**src/rtl/sc_stream_decoder.sv**
```systemverilog
// rtl/sc_stream_decoder.sv - stochastic bitstream to binary decoder with valid/ready result
module sc_stream_decoder #(
    parameter int CNT_W   = 7,
    parameter bit BIPOLAR = 1'b0
) (
    input  logic             clk_i,
    input  logic             rst_ni,
    input  logic             start_i,
    input  logic             bit_valid_i,
    input  logic             bit_in_i,
    output logic             busy_o,
    output logic [CNT_W+1:0] result_o,
    output logic             result_valid_o,
    input  logic             result_ready_i,
    output logic             drop_o
);

    // Window length N = 2^CNT_W, in the result container width.
    localparam logic [CNT_W+1:0] N_EXT    = {2'b01, {CNT_W{1'b0}}};
    // len_q value while the final bit of the window is pending.
    localparam logic [CNT_W-1:0] LEN_LAST = {CNT_W{1'b1}};

    typedef enum logic [1:0] {
        ST_IDLE  = 2'd0,
        ST_ACCUM = 2'd1,
        ST_HOLD  = 2'd2
    } state_e;

    state_e           state_q;
    logic [CNT_W:0]   ones_q;
    logic [CNT_W-1:0] len_q;
    logic [CNT_W+1:0] result_q;
    logic             busy_q;
    logic             result_valid_q;
    logic             drop_q;

    logic [CNT_W:0]   ones_d;
    logic [CNT_W+1:0] result_d;

    // Running count including the current bit, and its mapping to the output code.
    always_comb begin
        ones_d   = ones_q + {{CNT_W{1'b0}}, bit_in_i};
        result_d = {1'b0, ones_d};
        if (BIPOLAR) begin
            result_d = {ones_d, 1'b0} - N_EXT;
        end
    end

    // Window control FSM: counters, captured result, registered status outputs.
    always_ff @(posedge clk_i or negedge rst_ni) begin
        if (!rst_ni) begin
            state_q        <= ST_IDLE;
            ones_q         <= '0;
            len_q          <= '0;
            result_q       <= '0;
            busy_q         <= 1'b0;
            result_valid_q <= 1'b0;
            drop_q         <= 1'b0;
        end else begin
            unique case (state_q)
                ST_IDLE: begin
                    if (start_i) begin
                        ones_q  <= '0;
                        len_q   <= '0;
                        drop_q  <= 1'b0;
                        state_q <= ST_ACCUM;
                        busy_q  <= 1'b1;
                    end
                end
                ST_ACCUM: begin
                    if (start_i) begin
                        // Restart wins over a bit offered in the same cycle.
                        ones_q <= '0;
                        len_q  <= '0;
                        drop_q <= 1'b0;
                    end else if (bit_valid_i) begin
                        if (len_q == LEN_LAST) begin
                            result_q       <= result_d;
                            state_q        <= ST_HOLD;
                            busy_q         <= 1'b0;
                            result_valid_q <= 1'b1;
                        end else begin
                            ones_q <= ones_d;
                            len_q  <= len_q + 1'b1;
                        end
                    end
                end
                ST_HOLD: begin
                    // A start without the handshake is ignored so the result is never lost.
                    if (result_ready_i) begin
                        result_valid_q <= 1'b0;
                        if (start_i) begin
                            ones_q  <= '0;
                            len_q   <= '0;
                            drop_q  <= 1'b0;
                            state_q <= ST_ACCUM;
                            busy_q  <= 1'b1;
                        end else begin
                            state_q <= ST_IDLE;
                        end
                    end
                end
                default: begin
                    state_q        <= ST_IDLE;
                    busy_q         <= 1'b0;
                    result_valid_q <= 1'b0;
                end
            endcase
            // Bits offered outside a window are lost; flag it after any start clear.
            if (bit_valid_i && (state_q != ST_ACCUM)) begin
                drop_q <= 1'b1;
            end
        end
    end

    assign busy_o         = busy_q;
    assign result_o       = result_q;
    assign result_valid_o = result_valid_q;
    assign drop_o         = drop_q;

endmodule
```
**config.mk**
```make
export PLATFORM = asap7
export DESIGN_NAME = sc_stream_decoder
export DESIGN_NICKNAME = d
export VERILOG_FILES = /design/src/rtl/sc_stream_decoder.sv
export SDC_FILE = /design/constraint.sdc
export NUM_CORES = 1
export LEC_CHECK = 0
export CELL_PAD_IN_SITES_DETAIL_PLACEMENT = 0
export CELL_PAD_IN_SITES_GLOBAL_PLACEMENT = 1
export CORE_MARGIN = 1
export CORE_UTILIZATION = 45
export CORNER = TC
export DETAILED_ROUTE_END_ITERATION = 16
export DONT_BUFFER_PORTS = 1
export PLACE_DENSITY_LB_ADDON = 0.1
export REMOVE_ABC_BUFFERS = 1
export SYNTH_ARGS = -nofsm -noshare
export SYNTH_HDL_FRONTEND = slang
export SYNTH_SLANG_ARGS = --single-unit
```
**constraint.sdc**
```tcl
# times in ps, capacitances in fF
create_clock -name clk_i -period 720 [get_ports clk_i]
set_input_delay 144 -clock clk_i [delete_from_list [all_inputs] [get_ports clk_i]]
set_output_delay 144 -clock clk_i [all_outputs]
set_load 5 [all_outputs]
```
# Word-level counts from Yosys, hierarchy flattened
# Cells that the tools add are included.
[op_classes]
addsub = 2
eq_ne = 12
muxes = 34
n_bitwise = 2
reduce_logical = 11
[op_table]
columns = ["operator", "count"]
rows = [
  ["two-way mux 8 bit", 5],
  ["two-way mux 7 bit", 5],
  ["case mux 8 bit (3 select lines)", 1],
  ["case mux 7 bit (3 select lines)", 1],
  ["two-way mux 1 bit", 13],
  ["AND reduction 4 bit", 3],
  ["two-way mux 2 bit", 5],
  ["!= test 2 bit, second input constant", 5],
  ["AND reduction 5 bit", 2],
  ["!= test 3 bit, second input constant", 3],
  ["adder 8 x 1 -> 8 bit", 1],
  ["adder 7 x 1 -> 7 bit, second input constant", 1],
  ["equality test 7 bit, second input constant", 1],
  ["case mux 1 bit (3 select lines)", 2],
  ["case mux 2 bit (3 select lines)", 1],
  ["nonzero test 3 bit", 2],
  ["equality test 2 x 1 -> 1 bit, second input constant", 1],
  ["equality test 2 bit, second input constant", 1],
  ["logical NOT 2 bit", 1],
  ["!= test 2 x 1 -> 1 bit, second input constant", 1],
  ["NOT 1 bit", 2],
  ["case mux 1 bit (2 select lines)", 1],
  ["AND reduction 2 bit", 1],
  ["OR reduction 2 bit", 1],
  ["logical AND 1 bit", 1],
]
[totals]
regBits = 28
wordCells = 68

# Logic depth before layout (Yosys ltp)
# Gate-level depths: netlist (run 1).
[logic_depth]
word_depth = 5
mapped_depth = 8
ltp_nobuf = 5

# Worst setup path before layout (run 1)
# Ideal clock, no wire load.
[synth_timing]
path_kind = "input port to flip-flop"
startpoint = "input port bit_in_i"
endpoint = "register ones_q[7]"
setup_time_ps = 8.7
t_arrival_ps = 339.6
slack_ps = 371.7
cell_stages = 6
n_path_buf = 1
cell_sequence = "BUFx2 INVx1 OR4x1 OR5x1 OA211x2 OR3x1"
[synth_via]
elab_chain_cells = 5
[synth_lines]
columns = ["element", "line", "rtl"]
rows = [
  ["from (decl)", "10", "input logic bit_in_i,"],
  ["adder 8 x 1 -> 8 bit", "42", "ones_d = ones_q + {{CNT_W{1'b0}}, bit_in_i};"],
  ["two-way mux 8 bit", "77", "if (len_q == LEN_LAST) begin"],
  ["two-way mux 8 bit", "76", "end else if (bit_valid_i) begin"],
  ["two-way mux 8 bit", "71", "if (start_i) begin"],
  ["case mux 8 bit (3 select lines)", "60", "unique case (state_q)"],
  ["to (signal assigned)", "83", "ones_q <= ones_d;"],
  ["to (decl)", "30", "logic [CNT_W:0] ones_q;"],
]
# Every way passes these cells. The select of a mux whose other input is x is not followed.
# A chain may end at the register's enable or synchronous reset.

# Final worst setup path (run 1)
[layout_timing]
startpoint = "register state_q[0]"
endpoint = "register result_q[6] (netlist: result_o[6])"
[layout_via]
elab_chain_cells = 2
[layout_lines]
columns = ["element", "line", "rtl"]
rows = [
  ["from (decl)", "29", "state_e state_q;"],
  ["from (signal assigned)", "52", "state_q <= ST_IDLE;"],
  ["from (signal assigned)", "66", "state_q <= ST_ACCUM;"],
  ["from (signal assigned)", "79", "state_q <= ST_HOLD;"],
  ["equality test 2 x 1 -> 1 bit", "60", ""],
  ["AND reduction 4 bit (no source line)", "-", ""],
  ["to (signal assigned)", "78", "result_q <= result_d;"],
  ["to (decl)", "32", "logic [CNT_W+1:0] result_q;"],
]
# Every way passes these cells.

==> impl_metrics.env, run 1 <==
export IMPL_fp_dieArea_um2=86.90
export IMPL_cpPeakStageDelay_ps=90
export IMPL_rr_worst_depth=5
export IMPL_cp_top_family="simple AND/OR/NAND/NOR gates"
export IMPL_fin_setup_tns_ps=0
export IMPL_drive_gt1_share_pct=16.92
export IMPL_start_util_pct=47.15
export IMPL_wire_per_inst_um=1.621
export IMPL_r2r_end="result_o[6]$_DFFE_PN0P_"
export IMPL_regToRegStartpoint="state_q[0]$_DFFE_PN0P_"
export IMPL_hpwl_um=288.4
export IMPL_rows=26
export IMPL_p_leak_nw=18.30
export IMPL_clk_latency_ps=52
export IMPL_maxCapViolCount=0
export IMPL_path_cells="INVx1 > AND3x1 > AND3x1 > OA211x2 > OR2x2"
export IMPL_io_buffer_count=0
export IMPL_fin_crit_ps=345.0
export IMPL_synth_cell_type_count=29
export IMPL_yosysWarnings=1
export IMPL_htree_levels=1
export IMPL_fin_crit_sh_pct=47.91
export IMPL_status="finished clean"
export IMPL_stdcell_area_um2=26.38
export IMPL_cp_depth=5
export IMPL_slew_violations=0
export IMPL_core_area_um2=51.18
export IMPL_fin_cells=253
export IMPL_cts_root_buf="BUFx2"
export IMPL_grt_use_total_pct=5.919
export IMPL_cts_made_buffers=3
export IMPL_syn_area_per_cell_um2=0.1341
export IMPL_ant_nets=0
export IMPL_crit_top_cell="AND3x1"
export IMPL_placed_cell_area_um2=25.98
export IMPL_worst_pin_slew_ps=142.4
export IMPL_ys_seq_area_share_pct=43.99
export IMPL_drt_total_wl_um=410
export IMPL_setup_violations=0
export IMPL_hold_buffers=0
export IMPL_synth_seq_cells=28
export IMPL_yosysTopAreaCellShare_pct=43.99
export IMPL_required_ps=763
export IMPL_overflow=0
export IMPL_globalplace_congestion=0.5103
export IMPL_die_w_um=9.322
export IMPL_rsz0062_at_grt="no"
export IMPL_synthCells=180
export IMPL_yosys_area_top_type="DFFASRHQNx1"
export IMPL_skew_ps=5.481
export IMPL_cts_resized=0
export IMPL_vias_per_cell=6.482
export IMPL_relSlewSlack_pct=55.50
export IMPL_end_kind="flop"
export IMPL_synth_area_leaders="DFFASRHQNx1 (44%), AO21x1 (8.7%), NOR2x1 (5.4%)"
export IMPL_drcViolationCount=0
export IMPL_crit_end="result_o[6]$_DFFE_PN0P_"
export IMPL_start_kind="flop"
export IMPL_setup_worst_path_start="state_q[0]$_DFFE_PN0P_"
export IMPL_fmax_ghz=2.899
export IMPL_final_hold_violation_count=0
export IMPL_vdd_drop_max_uv=684.6
export IMPL_area_delta_synth_final_pct=9.305
export IMPL_place_inst=249
export IMPL_grt_pass1_wl_um=678
export IMPL_synth_area_um2=24.13
export IMPL_power_density_nw_per_um2=3078
export IMPL_critPathKind="reg2reg"
export IMPL_worstPathArrival_ps=388
export IMPL_post_route_util_pct=51.54
export IMPL_drt_iter0_markers=45
export IMPL_clkTransAtPathRegs_ps=47
export IMPL_cts_setup_buffers=0
export IMPL_hold_class="in2async"
export IMPL_rrSetupSlack_ps=375
export IMPL_n_antenna_cell=0
export IMPL_cts_tree="done"
export IMPL_crit_fanout=16
export IMPL_io_pins=18
export IMPL_crit_path_top_delay_cell="DFFASRHQNx1"
export IMPL_first_global_vias=1447
export IMPL_nNetsFinal=208
export IMPL_cts_buffer_depth=2
export IMPL_drt_pass1_iter_count=3
export IMPL_vias=1640
export IMPL_crit_buf_inv=1
export IMPL_grt_max_degree=29
export IMPL_die_height_um=9.322
export IMPL_cts_sinks=28
export IMPL_layout_common_cells="INVx1 (28), DFFASRHQNx1 (28), TIEHIx1 (28)"
## worst register-to-register path, delay by kind of cell, from the launching register on
family	cells	stage delay, ps
compound gates	1	44
simple gates	3	169
buf+inv	1	33
flops	1	90
## cells in the mapped netlist, drive strengths merged
| cell type | n |
|---|---|
| TIEHI | 1 |
| NOR3 | 1 |
| AND4 | 4 |
| OR4 | 3 |
| AOI22 | 1 |
| OAI21 | 2 |
| AND5 | 2 |
| OA21 | 7 |
| DFFASRHQN | 28 |
| INV | 28 |
| NOR2 | 15 |
| AO21 | 24 |
| AOI21 | 4 |
| OR5 | 2 |
| AND3 | 13 |
| AND2 | 6 |
| AO221 | 5 |
| OR3 | 4 |
| OA22 | 1 |
| NAND2 | 4 |
| OR2 | 4 |
| OA211 | 4 |
| XNOR2 | 6 |
| TIELO | 1 |
| BUF | 10 |
## metrics by stage
step / hold WS (ps) / power (mW) / setup slack (ps)
after detailed placement: 69.40 / 0.05970 / 344.6
final: 59.38 / 0.08118 / 375.1
after CTS: 57.46 / 0.08193 / 374.3
after global placement: 68.62 / 0.05945 / 347.0
after global routing: 55.27 / 0.08417 / 362.0
after floorplan: 65.81 / 0.05771 / 367.9
## cell families (layout without fill, tap and decap cells)
kind of cell	after synthesis	after routing	share of synthesized area (%)
AND/OR/NAND/NOR	58	58	22.36
AO/OA/AOI/OAI	48	48	20.73
buffers and inverters	38	32	8.580
flip-flops	28	28	43.99
XOR/XNOR	6	6	3.988
other	2	29	0.3625
## metal layers
metal  vias up  track usage [%]  wire length [um]
M1         620                -                 -
M2         932            13.33               160
M3          77            11.91               208
M4          11            1.875                31
M5           0            1.762                 9
M6           0                0                 0
M7           -                0                 0
## where the power goes
part	internal (mW)	leakage (nW)	total [mW]	switching, mW
clock network	0.00900	0.443	0.0226	0.0136
registers	0.0359	4.61	0.0404	0.00446
logic	0.00785	13.2	0.0182	0.0103
total	0.0528	18.3	0.0812	0.0284
## registers in the layout, summed over array words and instances, names as in the netlist
signal,count
result_valid_o,1
ones_q,8
drop_o,1
busy_o,1
result_o,8
len_q,7
state_q,2
## how the worst min path moves through the flow
| stage | cells after the start | to | start |
|---|---|---|---|
| after floorplan | 1 | len_q[6]$_DFFE_PN0P_ | len_q[6]$_DFFE_PN0P_ |
| after global placement | 1 | len_q[6]$_DFFE_PN0P_ | len_q[6]$_DFFE_PN0P_ |
| after detailed placement | 1 | len_q[6]$_DFFE_PN0P_ | len_q[6]$_DFFE_PN0P_ |
| after CTS | 0 | drop_o$_DFFE_PN0P_ | rst_ni |
| after global routing | 0 | len_q[5]$_DFFE_PN0P_ | rst_ni |
| final | 0 | drop_o$_DFFE_PN0P_ | rst_ni |
## final cells by class
class / instances / area (um^2)
Fill cell: 264 / 24.80
Clock buffer: 4 / 0.3937
Sequential cell: 28 / 10.61
Multi-Input combinational cell: 112 / 11.36
Tie cell: 29 / 1.268
Tap cell: 52 / 1.516
Inverter: 28 / 1.225
Note: power is estimated with default switching activity, not from simulation.
==> inputs of run 2 (changes only) <==
==> constraint.sdc (replaced) <==
# times in ps, capacitances in fF
create_clock -name clk_i -period 345 [get_ports clk_i]
set_input_delay 69 -clock clk_i [delete_from_list [all_inputs] [get_ports clk_i]]
set_output_delay 69 -clock clk_i [all_outputs]
set_load 5 [all_outputs]
==> run 2 against run 1 <==
  * Clock power up 60%
  * Final area rose by 0.83%
  * Highest routed layer unchanged
  * Critical endpoint is now state_q[1]$_DFFE_PN0P_
  * Register-to-register slack worse by 340 ps
  * Largest power group unchanged
  * Combinational power up 130%
==> impl_metrics.env, run 2 (synthesized netlist as in run 1, its figures left out) <==
export IMPL_status="finished clean"
export IMPL_cpPeakStageDelay_ps=82
export IMPL_clkTransAtPathRegs_ps=45
export IMPL_m3_wirelength_um=204
export IMPL_setup_violations=0
export IMPL_cts_root_buf="BUFx2"
export IMPL_top_layer="M5"
export IMPL_skew_ps=5.652
export IMPL_worst_pin_slew_ps=118.5
export IMPL_nNetsFinal=212
export IMPL_placed_cell_area_um2=26.30
export IMPL_p_leak_nw=18.90
export IMPL_n_antenna_cell=0
export IMPL_io_pins=18
export IMPL_rsz0062_at_grt="no"
export IMPL_slew_violations=0
export IMPL_worstPathArrival_ps=343
export IMPL_drcViolationCount=0
export IMPL_critPathKind="reg2reg"
export IMPL_hpwl_um=292.7
export IMPL_drive_gt1_share_pct=18.14
export IMPL_clk_latency_ps=51
export IMPL_finalPower_mw=0.1608
export IMPL_stdcell_area_um2=26.59
export IMPL_grt_max_degree=29
export IMPL_cts_sinks=28
export IMPL_cts_made_buffers=3
export IMPL_relSlewSlack_pct=62.98
export IMPL_fin_crit_ps=305.6
export IMPL_drt_total_wl_um=403
export IMPL_vias=1640
export IMPL_first_global_vias=1506
export IMPL_fin_setup_tns_ps=0
export IMPL_post_route_util_pct=51.97
export IMPL_required_ps=382
export IMPL_overflow=0
export IMPL_dr_wl_m4_um=31
export IMPL_vdd_drop_max_uv=1356
export IMPL_combPwrFrac_pct=25.8
export IMPL_layout_common_cells="INVx1 (28), DFFASRHQNx1 (28), TIEHIx1 (28)"
export IMPL_path_cells="OR5x1 > OR3x2 > OR4x1 > NOR2x1 > AO21x1"
export IMPL_cts_resized=0
export IMPL_fmax_ghz=3.272
export IMPL_start_kind="flop"
export IMPL_vias_per_cell=6.406
export IMPL_maxCapViolCount=0
export IMPL_p_switching_mw=0.05946
export IMPL_intPower_mw=0.1013
export IMPL_core_area_um2=51.18
export IMPL_drt_iter0_markers=29
export IMPL_end_kind="flop"
export IMPL_seq_power_share_pct=51.8
export IMPL_ant_nets=0
export IMPL_die_height_um=9.322
export IMPL_final_hold_violation_count=0
export IMPL_grt_use_total_pct=5.999
export IMPL_fp_dieArea_um2=86.90
export IMPL_switching_share_pct=36.98
export IMPL_hold_class="in2reg"
export IMPL_cts_setup_buffers=0
export IMPL_io_buffer_count=0
export IMPL_power_frac_clock_pct=22.4
export IMPL_drt_pass1_iter_count=4
export IMPL_m2Wirelength_um=155
export IMPL_die_w_um=9.322
export IMPL_globalplace_congestion=0.5274
export IMPL_start_util_pct=47.15
export IMPL_rows=26
export IMPL_power_density_nw_per_um2=6046
export IMPL_wire_per_inst_um=1.574
export IMPL_fin_crit_sh_pct=88.57
export IMPL_hold_buffers=1
export IMPL_post_place_ws_ps=43.76
export IMPL_grt_pass1_wl_um=674
export IMPL_crit_fanout=9
export IMPL_cts_tree="done"
export IMPL_fin_ws_ps=39.42
export IMPL_htree_levels=1
export IMPL_cts_buffer_depth=2
export IMPL_crit_path_top_delay_cell="DFFASRHQNx1"
export IMPL_area_delta_synth_final_pct=10.21
==> run 2: cell types whose count changed in the layout (fill, tap and decap cells not counted) <==
cell | previous run | this run
BUFx6f | 0 | 1
BUFx2 | 3 | 4
BUFx3 | 0 | 2
BUFx8 | 1 | 0
==> run 2: worst paths after layout <==
| check | slack (ps) | cells past startpoint | startpoint | endpoint |
|---|---|---|---|---|
| hold / removal | 13 | 1 | bit_valid_i | drop_o$_DFFE_PN0P_ |
| setup / recovery | 39 | 5 | len_q[2]$_DFFE_PN0P_ | state_q[1]$_DFFE_PN0P_ |
| hold reg to reg | 67 | 2 | len_q[4]$_DFFE_PN0P_ | len_q[4]$_DFFE_PN0P_ |
| max in group asynchronous | 287 | 1 | rst_ni | result_o[0]$_DFFE_PN0P_ |
| min in group asynchronous | 30 | 1 | rst_ni | ones_q[6]$_DFFE_PN0P_ |
| setup reg to reg | 39 | 5 | len_q[2]$_DFFE_PN0P_ | state_q[1]$_DFFE_PN0P_ |
==> run 2: metal layers <==
metal / vias up / GRT usage, %
M1: 627 / -
M2: 922 / 13.17
M3: 79 / 12.31
M4: 12 / 1.922
M5: 0 / 1.860
M6: 0 / 0
M7: - / 0
==> run 2: layout make-up <==
| type | count | area (um^2) |
|---|---|---|
| Fill cell | 278 | 24.58 |
| Multi-Input combinational cell | 112 | 11.36 |
| Sequential cell | 28 | 10.61 |
| Tap cell | 52 | 1.516 |
| Tie cell | 29 | 1.268 |
| Inverter | 28 | 1.225 |
| Timing Repair Buffer | 4 | 0.3937 |
| Clock buffer | 3 | 0.2187 |
==> run 2: metrics by stage <==
stage               hold WS [ps]  cells
global route               10.98    256
CTS                        12.31    256
floorplan                  47.84    197
global placement           48.35    252
detailed placement         48.39    252
finish                     13.35    256
==> run 2: worst max-delay path: cells and delay by family (launching register included) <==
kind / cells / cell delay (ps)
AND/OR/NAND/NOR: 4 / 191
flip-flops: 1 / 82
AO/OA/AOI/OAI: 1 / 18
==> run 2: power groups by stage <==
stage          combinational [mW]  clock [mW]  sequential, mW
5_1_grt                    0.0438      0.0395          0.0838
4_1_cts                    0.0414      0.0374          0.0832
3_5_place_dp               0.0393           0          0.0859
6_report                   0.0414      0.0361          0.0833
2_1_floorplan              0.0347           0          0.0857
3_3_place_gp               0.0388           0          0.0856
==> inputs of run 3 (changes only) <==
--- a/config.mk
+++ b/config.mk
@@ -13,7 +13,6 @@
 export DETAILED_ROUTE_END_ITERATION = 16
 export DONT_BUFFER_PORTS = 1
 export PLACE_DENSITY_LB_ADDON = 0.1
-export REMOVE_ABC_BUFFERS = 1
 export SYNTH_ARGS = -nofsm -noshare
 export SYNTH_HDL_FRONTEND = slang
 export SYNTH_SLANG_ARGS = --single-unit
==> run 3 against run 2 <==
  * Maximum frequency down 1.1%
  * Critical path depth unchanged
  * Non-clock buffer count up 1
  * Hold slack better by 0.19 ps
  * Global-route usage up 0.26 points
  * Sequential share of layout area down 0.30 points
  * Sequential cell count unchanged
  * Sequential power down 1%
==> impl_metrics.env, run 3 (synthesized netlist as in run 1, its figures left out) <==
export IMPL_fin_crit_ps=309.0
export IMPL_path_cells="OR5x1 > OR3x2 > OR4x1 > NOR2x1 > AO21x1"
export IMPL_cts_setup_buffers=0
export IMPL_intPower_mw=0.1129
export IMPL_drt_pass1_iter_count=3
export IMPL_grt_max_degree=29
export IMPL_core_area_um2=51.18
export IMPL_rsz0062_at_grt="no"
export IMPL_worst_pin_slew_ps=124.2
export IMPL_area_delta_synth_final_pct=11.06
export IMPL_rrSetupSlack_ps=36
export IMPL_hold_buffers=1
export IMPL_hpwl_um=308.2
export IMPL_first_global_vias=1528
export IMPL_cts_root_buf="BUFx2"
export IMPL_vias_per_cell=6.337
export IMPL_n_antenna_cell=0
export IMPL_fmax_ghz=3.237
export IMPL_cpPeakStageDelay_ps=83
export IMPL_overflow=0
export IMPL_cts_resized=0
export IMPL_die_w_um=9.322
export IMPL_placed_cell_area_um2=26.33
export IMPL_fin_crit_sh_pct=89.56
export IMPL_p_switching_mw=0.06216
export IMPL_power_density_nw_per_um2=6533
export IMPL_required_ps=383
export IMPL_vdd_drop_max_uv=1497
export IMPL_grt_pass1_wl_um=705
export IMPL_cts_buffer_depth=2
export IMPL_crit_fanout=9
export IMPL_drt_total_wl_um=423
export IMPL_m3_wirelength_um=207
export IMPL_finalPower_mw=0.1751
export IMPL_drive_gt1_share_pct=18.93
export IMPL_ant_nets=0
export IMPL_rows=26
export IMPL_cts_made_buffers=3
export IMPL_m2Wirelength_um=167
export IMPL_skew_ps=5.949
export IMPL_die_height_um=9.322
export IMPL_post_route_util_pct=52.36
export IMPL_clkTransAtPathRegs_ps=45
export IMPL_crit_path_top_delay_cell="DFFASRHQNx1"
export IMPL_maxCapViolCount=0
export IMPL_p_leak_nw=18.99
export IMPL_cts_tree="done"
export IMPL_grt_use_total_pct=6.256
export IMPL_dr_wl_m4_um=31
export IMPL_cts_sinks=28
export IMPL_switching_share_pct=35.51
export IMPL_htree_levels=1
export IMPL_setup_violations=0
export IMPL_io_buffer_count=0
export IMPL_start_util_pct=47.15
export IMPL_status="finished clean"
export IMPL_vias=1635
export IMPL_drt_iter0_markers=11
export IMPL_final_hold_violation_count=0
export IMPL_drcViolationCount=0
export IMPL_worstPathArrival_ps=347
export IMPL_fp_dieArea_um2=86.90
export IMPL_wire_per_inst_um=1.640
export IMPL_fin_setup_tns_ps=0
export IMPL_relSlewSlack_pct=61.17
export IMPL_seq_power_share_pct=47.1
export IMPL_start_kind="flop"
export IMPL_critPathKind="reg2reg"
export IMPL_io_pins=18
export IMPL_clk_latency_ps=52
export IMPL_stdcell_area_um2=26.80
export IMPL_nNetsFinal=213
export IMPL_end_kind="flop"
export IMPL_hold_class="in2reg"
export IMPL_slew_violations=0
export IMPL_hold_slack_ps=13.54
export IMPL_globalplace_congestion=0.5152
export IMPL_layout_common_cells="INVx1 (28), DFFASRHQNx1 (28), TIEHIx1 (28)"
export IMPL_combPwrFrac_pct=26.0
export IMPL_power_frac_clock_pct=26.9
-- run 3: power by group through the flow --
stage | Combinational, mW | Sequential [mW] | Clock [mW]
5_1_grt | 0.0478 | 0.0833 | 0.0507
4_1_cts | 0.0453 | 0.0827 | 0.0486
3_5_place_dp | 0.0434 | 0.0853 | 0
3_3_place_gp | 0.0425 | 0.0848 | 0
2_1_floorplan | 0.0385 | 0.0847 | 0
6_report | 0.0454 | 0.0825 | 0.0471
-- run 3: critical path, delay by kind of cell (launching register included) --
family / cells / cell delay [ps]
AOI/OAI and AO/OA: 1 / 19
DFF: 1 / 83
and+or+nand+nor: 4 / 192
-- run 3: final timing paths --
check                                      from                       to  depth (start not counted)
setup / recovery           len_q[2]$_DFFE_PN0P_   state_q[1]$_DFFE_PN0P_                          5
hold reg to reg            len_q[4]$_DFFE_PN0P_     len_q[4]$_DFFE_PN0P_                          2
max in group asynchronous                rst_ni  result_o[1]$_DFFE_PN0P_                          1
min in group asynchronous                rst_ni  result_o[6]$_DFFE_PN0P_                          1
hold / removal                      bit_valid_i       drop_o$_DFFE_PN0P_                          1
setup reg to reg           len_q[2]$_DFFE_PN0P_   state_q[1]$_DFFE_PN0P_                          5
-- run 3: cell type report --
| type | instances | area [um^2] |
|---|---|---|
| flip-flops and latches | 28 | 10.61 |
| multi-input cells | 112 | 11.36 |
| well taps | 52 | 1.516 |
| fillers | 286 | 24.38 |
| repair buffers | 5 | 0.4228 |
| inverters | 28 | 1.225 |
| tie cells | 29 | 1.268 |
| clock buffers | 4 | 0.3937 |
-- run 3: stage by stage --
| step | cells | setup WS (ps) |
|---|---|---|
| 2_1_floorplan | 207 | 54.98 |
| 3_3_place_gp | 253 | 48.69 |
| 3_5_place_dp | 253 | 44.02 |
| 4_1_cts | 258 | 37.88 |
| 5_1_grt | 258 | 31.19 |
| 6_report | 258 | 36.03 |
-- run 3: layer usage --
layer  vias to the layer above  share of wire [%]  track usage, %
M1                         630                  -               -
M4                          16                7.3           1.360
M6                           0                  0               0
M2                         896                 39           13.78
M3                          93                 49           12.92
M7                           -                  0               0
M5                           0                4.0           2.447
